### src/rtl/bk_wide_add_seq_if.sv
// Operand and result valid/ready channels for the sequenced wide adder.
// Producer/consumer side is master; the sequencer is slave.
interface bk_wide_add_seq_if #(
  parameter int W = 32
);
  logic         in_valid;
  logic         in_ready;
  logic [W-1:0] in_a;
  logic [W-1:0] in_b;
  logic         in_cin;
  logic         in_sub;
  logic         out_valid;
  logic         out_ready;
  logic [W-1:0] out_sum;
  logic         out_cout;
  logic         out_ovf;

  modport master (
    output in_valid, in_a, in_b, in_cin, in_sub,
    output out_ready,
    input  in_ready,
    input  out_valid, out_sum, out_cout, out_ovf
  );

  modport slave (
    input  in_valid, in_a, in_b, in_cin, in_sub,
    input  out_ready,
    output in_ready,
    output out_valid, out_sum, out_cout, out_ovf
  );
endinterface

### src/rtl/bk_wide_add_seq.sv
// Wide add/sub built by stepping one external 8-bit adder slice
// per cycle, LS slice first, with the carry chained in a register.
module bk_wide_add_seq #(
  parameter int WORDS = 4
) (
  input  logic               clk,
  input  logic               rst_n,
  bk_wide_add_seq_if.slave   io,
  output logic [7:0]         add_a,
  output logic [7:0]         add_b,
  output logic               add_cin,
  input  logic [7:0]         add_sum,
  input  logic               add_cout,
  output logic               busy
);

  localparam int W  = 8 * WORDS;
  localparam int IW = (WORDS > 1) ? $clog2(WORDS) : 1;

  typedef enum logic [1:0] {
    IDLE = 2'd0,
    RUN  = 2'd1,
    DONE = 2'd2
  } state_e;

  state_e         state_q, state_d;
  logic [IW-1:0]  idx_q, idx_d;
  logic           carry_q, carry_d;
  logic [W-1:0]   a_q, a_d;
  logic [W-1:0]   b_q, b_d;
  logic [W-1:0]   sum_q, sum_d;
  logic           cout_q, cout_d;
  logic           ovf_q, ovf_d;
  logic           last;

  assign last = (idx_q == IW'(WORDS - 1));

  always_ff @(posedge clk or negedge rst_n) begin
    if (!rst_n) begin
      state_q <= IDLE;
      idx_q   <= '0;
      carry_q <= 1'b0;
      a_q     <= '0;
      b_q     <= '0;
      sum_q   <= '0;
      cout_q  <= 1'b0;
      ovf_q   <= 1'b0;
    end else begin
      state_q <= state_d;
      idx_q   <= idx_d;
      carry_q <= carry_d;
      a_q     <= a_d;
      b_q     <= b_d;
      sum_q   <= sum_d;
      cout_q  <= cout_d;
      ovf_q   <= ovf_d;
    end
  end

  always_comb begin
    state_d = state_q;
    idx_d   = idx_q;
    carry_d = carry_q;
    a_d     = a_q;
    b_d     = b_q;
    sum_d   = sum_q;
    cout_d  = cout_q;
    ovf_d   = ovf_q;
    add_a   = 8'h00;
    add_b   = 8'h00;
    add_cin = 1'b0;
    unique case (state_q)
      IDLE: begin
        if (io.in_valid) begin
          a_d     = io.in_a;
          b_d     = io.in_sub ? ~io.in_b : io.in_b;
          carry_d = io.in_sub | io.in_cin;
          idx_d   = '0;
          state_d = RUN;
        end
      end
      RUN: begin
        add_a   = a_q[{idx_q, 3'b000} +: 8];
        add_b   = b_q[{idx_q, 3'b000} +: 8];
        add_cin = carry_q;
        sum_d[{idx_q, 3'b000} +: 8] = add_sum;
        carry_d = add_cout;
        if (last) begin
          cout_d  = add_cout;
          // b_q already holds ~B for subtract, so one rule covers both
          ovf_d   = (a_q[W-1] == b_q[W-1]) &
                    (add_sum[7] != a_q[W-1]);
          state_d = DONE;
        end else begin
          idx_d = idx_q + 1'b1;
        end
      end
      DONE: begin
        if (io.out_ready) state_d = IDLE;
      end
      default: state_d = IDLE;
    endcase
  end

  assign io.in_ready  = (state_q == IDLE);
  assign io.out_valid = (state_q == DONE);
  assign io.out_sum   = sum_q;
  assign io.out_cout  = cout_q;
  assign io.out_ovf   = ovf_q;
  assign busy         = (state_q != IDLE);

endmodule

### src/flat_wrapper.sv
// flat-port wrapper written by rule: the top's interface ports become plain ports
module bk_wide_add_seq_flat 
#(
  parameter int WORDS = 4
)
  (clk, rst_n, add_a, add_b, add_cin, add_sum, add_cout, busy, io_in_valid, io_in_a, io_in_b, io_in_cin, io_in_sub, io_out_ready, io_in_ready, io_out_valid, io_out_sum, io_out_cout, io_out_ovf);
  bk_wide_add_seq_if #(.W((8 * WORDS))) io_i ();
  input  logic clk;
  input  logic rst_n;
  output logic [7:0] add_a;
  output logic [7:0] add_b;
  output logic add_cin;
  input  logic [7:0] add_sum;
  input  logic add_cout;
  output logic busy;
  input wire logic [$bits(io_i.in_valid)-1:0] io_in_valid;
  input wire logic [$bits(io_i.in_a)-1:0] io_in_a;
  input wire logic [$bits(io_i.in_b)-1:0] io_in_b;
  input wire logic [$bits(io_i.in_cin)-1:0] io_in_cin;
  input wire logic [$bits(io_i.in_sub)-1:0] io_in_sub;
  input wire logic [$bits(io_i.out_ready)-1:0] io_out_ready;
  output wire logic [$bits(io_i.in_ready)-1:0] io_in_ready;
  output wire logic [$bits(io_i.out_valid)-1:0] io_out_valid;
  output wire logic [$bits(io_i.out_sum)-1:0] io_out_sum;
  output wire logic [$bits(io_i.out_cout)-1:0] io_out_cout;
  output wire logic [$bits(io_i.out_ovf)-1:0] io_out_ovf;
  assign io_i.in_valid = io_in_valid;
  assign io_i.in_a = io_in_a;
  assign io_i.in_b = io_in_b;
  assign io_i.in_cin = io_in_cin;
  assign io_i.in_sub = io_in_sub;
  assign io_i.out_ready = io_out_ready;
  assign io_in_ready = io_i.in_ready;
  assign io_out_valid = io_i.out_valid;
  assign io_out_sum = io_i.out_sum;
  assign io_out_cout = io_i.out_cout;
  assign io_out_ovf = io_i.out_ovf;
  bk_wide_add_seq #(.WORDS(WORDS)) u_core (.clk(clk), .rst_n(rst_n), .io(io_i), .add_a(add_a), .add_b(add_b), .add_cin(add_cin), .add_sum(add_sum), .add_cout(add_cout), .busy(busy));
endmodule
### config.mk
export PLATFORM = ihp-sg13g2
export DESIGN_NAME = bk_wide_add_seq_flat
export DESIGN_NICKNAME = d
export VERILOG_FILES = /design/src/rtl/bk_wide_add_seq_if.sv /design/src/rtl/bk_wide_add_seq.sv /design/src/flat_wrapper.sv
export SDC_FILE = /design/constraint.sdc
export NUM_CORES = 1
export LEC_CHECK = 0
export BUFFER_PORTS_ARGS = -buffer_cell sg13g2_buf_2
export CORE_MARGIN = 20
export CORE_UTILIZATION = 41
export CTS_CLUSTER_SIZE = 6
export DETAILED_ROUTE_END_ITERATION = 6
export PLACE_DENSITY = 0.74
export SETUP_SLACK_MARGIN = 0.4
export SYNTH_ARGS = -nofsm -noshare
export SYNTH_HDL_FRONTEND = slang
export SYNTH_SLANG_ARGS = --single-unit
### constraint.sdc
create_clock -name clk -period 3.17 [get_ports clk]
set_input_delay 0.951 -clock clk [delete_from_list [all_inputs] [get_ports clk]]
set_output_delay 0.951 -clock clk [all_outputs]
set_load 0.01 [all_outputs]
==> impl_metrics.yaml, run 1 <==
status:
  outcome: "finished, violations left"
  violations: "max-fanout violations"
logic_synthesis:
  synth.distinct_cells: 23
  syn_avg_cell_area_um2: 27.1
  synth-seq-cells: 103
  seq_area_frac_synth_pct: 57.9
  synthesis.area_um2: 8720
  syn_inst: 322
  ys_warn_count: 1
  synthFlopType: "dfrbpq_1"
  synth_nets: 401
pwr:
  p_leak_nw: 691
  power_frac_seq_pct: 51.1
  p_total_mw: 5.69
  p_int_mw: 4.43
  p_sw_mw: 1.25
  p_comb_share_pct: 28.8
  ir_worst_vdd_uv: 4950
  clock_power_share_pct: 20.1
  power_density_nw_per_um2: 533
  sw_frac_of_total_pct: 22.0
placement:
  io_buffers: 132
  dp_slack_ns: 1.11
  placed_area_um2: 9870
  dp_hpwl_um: 13400
  place_congestion: 0.540
  dp.cells: 473
drt:
  wl_metal2_um: 8830
  vias: 2932
  drt_iter0_markers: 88
  wl_per_cell_um: 33.4
  firstDrtPassIters: 4
  ant_nets: 0
  dr_wl_metal4_um: 84
  routed_wl_um: 16700
  via_per_inst: 5.88
  dr_wl_metal3_um: 7740
  route.detailed.drc: 0
timing:
  skew_ns: 0.00442
  finalHoldViolations: 0
  setup_viol: 0
  fin_crit_sh_pct: 73.0
  fmax_mhz: 432
  slew_headroom_pct: 55.2
  finalCriticalPeriod_ns: 2.31
  drv_fanout: 1
  rsz0062_at_grt: "no"
  fin_ws_ns: 0.857
  slew_viol_final: 0
  tightest_slew_ns: 1.12
  hold_slack_ns: 0.315
  setup-tns-final_ns: 0
critical_path:
  crit_fanout: 6
  critPathArrivalTime_ns: 1.36
  crit_required_ns: 2.22
  critPathLaunchType: "flop"
  end_kind: "output port"
  crit_type: "flop to output port"
die:
  chipWidth_um: 186
  rows: 37
  die_h_um: 186
  io_pins: 133
  n_tap_cell: 0
  dieArea_um2: 34500
  core-area_um2: 20300
  initial_utilization_pct: 42.9
layout:
  diodes: 0
  final_util_pct: 52.4
  seq_area_um2: 5050
  syn2layout_area_growth_pct: 22.4
  multi_input_area_um2: 3280
  layout.cells.non_filler: 499
  layout_common_cells: "136 x buf_2, 103 x dfrbpq_1, 98 x mux2_1"
  fin_area_um2: 10700
  n_fill_cell: 1074
  final_common_cell: "buf_2"
  drive_above_1_share_pct: 31.7
  fin_nets: 571
cts:
  clk_path_buf_depth: 2
  cts.sinks: 103
  cts_buffers: 17
  clkLatencyLatePin_ns: 0.29
  cts_tree: "built"
  cts.clk_slew.worst_paths_ns: 0.03
  post_cts_resized: 0
  cts_setup_buffers: 0
  cts_root_buf: "buf_8"
  hold_buffers: 0
  htreeDepth: 4
job:
  drv_cap: 0
hold_path:
  min-delay-path-class: "flop to flop"
grt:
  grt_max_degree: 17
  grt_pass1_wl_um: 25000
  grt_pass1_vias: 3437
  grt_usage_pct: 6.56
  overflow: 0
  antenna_found_initial: 0
## path summary, 6_finish.rpt
| kind | startpoint | end | slack (ns) | cells after the start |
|---|---|---|---|---|
| worst min register to register | u_core.b_q[25] | u_core.b_q[25] | 0.31 | 1 |
| worst max register to register | u_core.idx_q[0] | u_core.io.out_sum[3] | 1.18 | 4 |
| min in group asynchronous | rst_n | u_core.a_q[2] | 0.88 | 1 |
| worst min-delay path | u_core.b_q[25] | u_core.b_q[25] | 0.31 | 1 |
| worst max-delay path | u_core.idx_q[0] | add_b[1] | 0.86 | 4 |
| max in group asynchronous | rst_n | u_core.io.out_ovf | 1.60 | 4 |
## flip-flops by register name, summed over array words and instances (netlist names)
| signal | cells |
|---|---|
| u_core.a_q | 32 |
| u_core.b_q | 32 |
| u_core.carry_q | 1 |
| u_core.idx_q | 2 |
| u_core.io.out_cout | 1 |
| u_core.io.out_ovf | 1 |
| u_core.io.out_sum | 32 |
| u_core.state_q | 2 |
## cell families (layout without fill, tap and decap cells)
family | count (synthesis) | in the layout | share of synthesized area, %
AO/OA/AOI/OAI | 10 | 10 | 1.10
XOR/XNOR | 32 | 32 | 5.33
buffers and inverters | 28 | 205 | 4.45
flip-flops | 103 | 103 | 57.9
multiplexers | 114 | 114 | 27.4
AND/OR/NAND/NOR | 35 | 35 | 3.85
## power by group through the flow
stage	registers [mW]	clock network [mW]	logic [mW]
after floorplan	2.87	0	1.18
after global placement	2.91	0	1.62
after detailed placement	2.93	0	1.65
after CTS	2.92	1.16	1.66
after global routing	2.96	1.21	1.77
final	2.91	1.14	1.64
## area by class of cell
class | instances | area share, %
Multi-Input combinational cell | 191 | 30.8
Clock buffer | 17 | 7.02
Clock inverter | 9 | 0.459
Inverter | 5 | 0.289
Timing Repair Buffer | 174 | 14.1
Sequential cell | 103 | 47.3
## critical path: stages (launching register included)
cell      delay [ns]
dfrbpq_1        0.32
buf_1           0.29
mux4_1          0.29
and2_1          0.09
buf_2           0.08
## synthesized netlist by cell type, types with 3 or more instances
library cell | instances | share of area, %
mux4_1 | 16 | 7.0
xor2_1 | 32 | 5.3
a21oi_1 | 3 | 0.31
buf_2 | 8 | 0.83
buf_4 | 4 | 0.67
and2_1 | 19 | 2.0
mux2_1 | 98 | 20
buf_8 | 9 | 2.4
nand3b_1 | 3 | 0.44
dfrbpq_1 | 103 | 58
inv_1 | 3 | 0.19
nand2b_1 | 5 | 0.52
o21ai_1 | 5 | 0.52
## routing by layer
metal / GRT usage, % / vias up / part of all wire (%)
Metal5: 0 / - / 0
Metal4: 0.0394 / 0 / 0.50
Metal3: 10.9 / 16 / 46
Metal2: 15.9 / 1336 / 53
Metal1: - / 1580 / -
No activity file was read; power rests on OpenSTA's default activity.
==> inputs of run 2 (changes only) <==
--- a/config.mk
+++ b/config.mk
@@ -5,6 +5,7 @@
 export SDC_FILE = /design/constraint.sdc
 export NUM_CORES = 1
 export LEC_CHECK = 0
+export ABC_AREA = 1
 export BUFFER_PORTS_ARGS = -buffer_cell sg13g2_buf_2
 export CORE_MARGIN = 20
 export CORE_UTILIZATION = 41
==> constraint.sdc (replaced) <==
create_clock -name clk -period 2.3 [get_ports clk]
set_input_delay 0.69 -clock clk [delete_from_list [all_inputs] [get_ports clk]]
set_output_delay 0.69 -clock clk [all_outputs]
set_load 0.01 [all_outputs]
==> impl_metrics.yaml, run 2 <==
cts:
  clkLatencyLatePin_ns: 0.29
  hold_buffers: 0
  cts.clk_slew.worst_paths_ns: 0.03
  htreeDepth: 4
  cts_buffers: 17
  cts.sinks: 103
  cts_root_buf: "buf_8"
  cts_tree: "built"
  clk_path_buf_depth: 2
critical_path:
  reg2reg_depth: 6
  crit_chain: "buf_8 -> buf_4 -> buf_8 -> nand3_1 -> nand2_1 -> nor2_1 -> nor2_1 -> buf_2"
  cpMaxStageDelayCell: "dfrbpq_2"
  critPathLaunchType: "flop"
  crit_path_max_incr_delay_ns: 0.24
  crit_required_ns: 1.61
  end_kind: "output port"
  crit_fanout: 8
  r2r_setup_slack_ns: 0.94
  critPathArrivalTime_ns: 1.15
  crit_type: "flop to output port"
grt:
  grt_pass1_vias: 4560
  gr-max-usage-layer: "Metal2"
  grt_pass1_wl_um: 30000
  antenna_found_initial: 0
  grt_usage_pct: 7.28
  overflow: 0
  grt_use_metal3_pct: 12.9
  grt_max_degree: 17
  grt_use_metal2_pct: 16.6
  use_metal4_pct: 0
timing:
  slew_viol_final: 0
  drv_fanout: 1
  slew_headroom_pct: 91.4
  tightest_slew_ns: 0.217
  fin_ws_ns: 0.461
  finalHoldViolations: 0
  rsz0062_at_grt: "yes"
  finalCriticalPeriod_ns: 1.84
  fmax_mhz: 544
  setup-tns-final_ns: 0
  skew_ns: 0.00374
  setup_viol: 0
  fin_crit_sh_pct: 80.0
logic_synthesis:
  ys_top_cells_by_count: "162 x nand2_1, 103 x dfrbpq_1, 98 x o21ai_1"
  synth_nets: 660
  synth_largest_area_cell: "dfrbpq_1"
  syn_inst: 581
  seq_area_frac_synth_pct: 55.6
  synth_top_area_share_pct: 55.6
  synthFlopType: "dfrbpq_1"
  syn_avg_cell_area_um2: 15.6
  synthesis.area_um2: 9080
  yosys-top-cells-area: "dfrbpq_1 56%, nand2_1 13%, o21ai_1 9.8%"
  ys_warn_count: 1
  synth.distinct_cells: 18
  yosysMostFrequentCell: "nand2_1"
  synth-seq-cells: 103
die:
  initial_utilization_pct: 42.6
  die_h_um: 189
  dieArea_um2: 35600
  rows: 38
  n_tap_cell: 0
  io_pins: 133
  chipWidth_um: 189
  core-area_um2: 21300
layout:
  fin_nets: 850
  layout_common_cells: "162 x nand2_1, 142 x buf_2, 101 x dfrbpq_1"
  diodes: 0
  syn2layout_area_growth_pct: 25.8
  n_fill_cell: 1209
  final_common_cell: "nand2_1"
  drive_above_1_share_pct: 23.5
drt:
  ant_nets: 0
  vias: 4310
  routed_wl_um: 19500
  firstDrtPassIters: 4
  wl_per_cell_um: 25.1
  drt_iter0_markers: 154
  route.detailed.drc: 0
  via_per_inst: 5.54
job:
  drv_cap: 0
status:
  violations: "max-fanout violations"
  outcome: "finished, violations left"
hold_path:
  min-delay-path-class: "flop to flop"
  hold_path_depth: 2
placement:
  place_congestion: 0.566
  dp_hpwl_um: 15700
  io_buffers: 132
  dp_slack_ns: 0.518
pwr:
  ir_worst_vdd_uv: 6440
  power_density_nw_per_um2: 679
  p_leak_nw: 692
==> run 2: changes by cell type after synthesis, moves of 7 or more <==
cell	change
o21ai_1	+93
buf_1	+11
and2_1	-19
inv_1	+45
buf_2	+7
xnor2_1	+32
buf_8	-7
mux4_1	-16
nand3_1	+49
xor2_1	-32
mux2_1	-98
nor2_1	+39
nand2_1	+161
==> run 2: metal layers <==
metal | wire (um) | part of all wire (%) | vias to the layer above
Metal5 | 26 | 0.13 | -
Metal4 | 268 | 1.4 | 4
Metal3 | 9550 | 49 | 65
Metal2 | 9650 | 50 | 1924
Metal1 | - | - | 2317
==> run 2: report_power, final <==
part	internal [mW]	switching [mW]
logic	0.957	1.29
registers	3.60	0.323
clock network	1.05	0.525
total	5.61	2.14
==> run 2: cell type report <==
class                           count  area [um2]  share of cell area (%)
Clock buffer                       17         749                    6.56
Timing Repair Buffer              207        1900                    16.7
Multi-Input combinational cell    392        3390                    29.7
Sequential cell                   103        5050                    44.2
Inverter                           50         283                    2.48
Clock inverter                      9        49.0                   0.429
==> run 2: cells by family after synthesis <==
kind of cell	after synthesis	share of synthesized area [%]
compound gates	99	9.90
xor+xnor	32	5.12
buf+inv	86	7.14
flops	103	55.6
simple gates	261	22.3
==> run 2: path summary, 6_finish.rpt <==
path | start | end
min | u_core.a_q[16] | u_core.a_q[16]
min in group asynchronous | rst_n | u_core.b_q[12]
max | u_core.idx_q[1] | add_b[1]
max in group asynchronous | rst_n | u_core.a_q[3]
max reg2reg | u_core.state_q[1] | u_core.a_q[7]
min reg2reg | u_core.a_q[16] | u_core.a_q[16]
==> run 2: repair_timing <==
item,in CTS,in global routing
endpoints found under the setup margin,15,15
resized for setup,17,20
setup buffers,0,6
hold endpoints to repair,0,0
pin swaps,0,2
==> run 2: worst max-delay path, delay by kind of cell, from the launching register on <==
kind          cells  cell delay [ns]
buf+inv           4             0.40
flops             1             0.24
simple gates      4             0.23
==> run 2: through the flow <==
step                hold WS [ns]  cell area (um2)  instances  total power [mW]  utilization [%]
global route               0.303            11400        778              8.17             53.6
detailed placement         0.281            10400        746              6.02             48.9
finish                     0.288            11400        778              7.75             53.6
CTS                        0.290            11300        772              7.67             52.9
global placement           0.277            10400        746              5.95             48.9
floorplan                  0.268             9080        581              5.15                -
==> inputs of run 3 (changes only) <==
==> constraint.sdc (replaced) <==
create_clock -name clk -period 1.7 [get_ports clk]
set_input_delay 0.51 -clock clk [delete_from_list [all_inputs] [get_ports clk]]
set_output_delay 0.51 -clock clk [all_outputs]
set_load 0.01 [all_outputs]
==> impl_metrics.yaml, run 3 (same netlist as run 2, synthesis figures left out) <==
timing:
  drv_fanout: 1
  fin_ws_ns: 0.0877
  setup_viol: 0
  skew_ns: 0.00222
  rsz0062_at_grt: "yes"
  finalCriticalPeriod_ns: 1.61
  fin_crit_sh_pct: 94.8
  slew_viol_final: 0
  slew_headroom_pct: 90.7
  fmax_mhz: 620
  tightest_slew_ns: 0.234
  finalHoldViolations: 0
  setup-tns-final_ns: 0
critical_path:
  crit_type: "flop to output port"
  r2r_start: "u_core.state_q[1]"
  critPathArrivalTime_ns: 1.10
  crit_required_ns: 1.19
  reg2reg_depth: 11
  crit_fanout: 8
  r2r_end: "u_core.a_q[22]"
  r2r_setup_slack_ns: 0.41
  end_kind: "output port"
  critPathLaunchType: "flop"
pwr:
  power_density_nw_per_um2: 926
  p_leak_nw: 667
  ir_worst_vdd_uv: 17600
drt:
  routed_wl_um: 20800
  dr_wl_metal3_um: 9740
  via_per_inst: 5.54
  dr_wl_metal4_um: 391
  firstDrtPassIters: 4
  wl_metal2_um: 10700
  wl_per_cell_um: 26.0
  vias: 4430
  ant_nets: 0
  top_layer: "Metal4"
  route.detailed.drc: 0
  drt_iter0_markers: 205
grt:
  grt_usage_pct: 7.76
  antenna_found_initial: 0
  overflow: 0
  grt_pass1_vias: 4674
  grt_max_degree: 17
  grt_pass1_wl_um: 31800
cts:
  htreeDepth: 4
  clkLatencyLatePin_ns: 0.29
  hold_buffers: 0
  cts_root_buf: "buf_8"
  cts_tree: "built"
  cts_buffers: 17
  cts.sinks: 103
  cts.clk_slew.worst_paths_ns: 0.03
  clk_path_buf_depth: 2
layout:
  fin_nets: 871
  fin_area_um2: 12100
  layout_common_cells: "149 x buf_2, 134 x nand2_1, 99 x dfrbpq_1"
  seq_area_um2: 5050
  syn2layout_area_growth_pct: 33.4
  diodes: 0
  n_fill_cell: 1150
  multi_input_area_um2: 3590
  final_util_pct: 56.8
  final_common_cell: "buf_2"
  drive_above_1_share_pct: 32.9
status:
  outcome: "finished, violations left"
  violations: "max-fanout violations"
placement:
  dp_slack_ns: 0.194
  io_buffers: 132
  dp_hpwl_um: 15900
  place_congestion: 0.562
  placed_area_um2: 10500
die:
  dieArea_um2: 35600
  io_pins: 133
  n_tap_cell: 0
  core-area_um2: 21300
  rows: 38
  die_h_um: 189
  chipWidth_um: 189
  initial_utilization_pct: 42.6
hold_path:
  min-delay-path-class: "flop to flop"
  hp-start: "u_core.io.out_sum[21]"
  holdPathEnd: "u_core.io.out_sum[21]"
  hold_path_depth: 2
job:
  drv_cap: 0
-- run 3: changes by cell type in the layout (fill, tap and decap cells not counted), sizes merged --
cell | previous run | this run
buf | 224 | 245
-- run 3: what timing repair did --
item | 4_1_cts | 5_1_grt
endpoints found under the setup margin | 20 | 45
pin swaps | 9 | 31
cloned | 0 | 0
setup buffers | 11 | 11
resized for setup | 76 | 57
-- run 3: metal layers --
layer | GRT usage [%] | vias to the layer above
Metal4 | 0 | 0
Metal2 | 18.3 | 1991
Metal5 | 0 | -
Metal3 | 13.2 | 75
Metal1 | - | 2364
-- run 3: critical path, cell delays in order (launching register included) --
cell,delay (ns)
dfrbpq_2,0.24
buf_8,0.10
buf_16,0.07
buf_16,0.07
nand3_1,0.12
nand2_2,0.05
nor2_2,0.04
nor2_2,0.04
buf_2,0.08
-- run 3: final cells by class --
cell class / count / share of cell area, %
sequential: 103 / 41.7
multi-input combinational: 392 / 29.7
timing repair buffer: 228 / 19.6
clock buffer: 17 / 6.19
inverter: 50 / 2.35
clock inverter: 9 / 0.405
-- run 3: power by group --
group | switching, mW | internal, mW
Sequential | 0.465 | 4.88
Clock | 0.720 | 1.42
Combinational | 1.97 | 1.75
-- run 3: stage by stage --
stage | hold WS [ns] | total power [mW] | std cells
2_1_floorplan | 0.268 | 6.97 | 581
3_3_place_gp | 0.277 | 8.06 | 751
3_5_place_dp | 0.280 | 8.17 | 751
4_1_cts | 0.290 | 10.8 | 788
5_1_grt | 0.297 | 11.8 | 799
6_report | 0.289 | 11.2 | 799
-- run 3: worst max path at each step --
stage,cells after the start,end,start,slack [ns]
2_1_floorplan,7,add_b[4],u_core.idx_q[1],0.47
3_3_place_gp,7,add_b[7],u_core.idx_q[1],0.24
3_5_place_dp,7,add_b[7],u_core.idx_q[1],0.19
4_1_cts,7,add_b[3],u_core.idx_q[0],0.05
5_1_grt,7,add_b[7],u_core.idx_q[0],0.01
6_report,8,add_a[0],u_core.idx_q[0],0.09
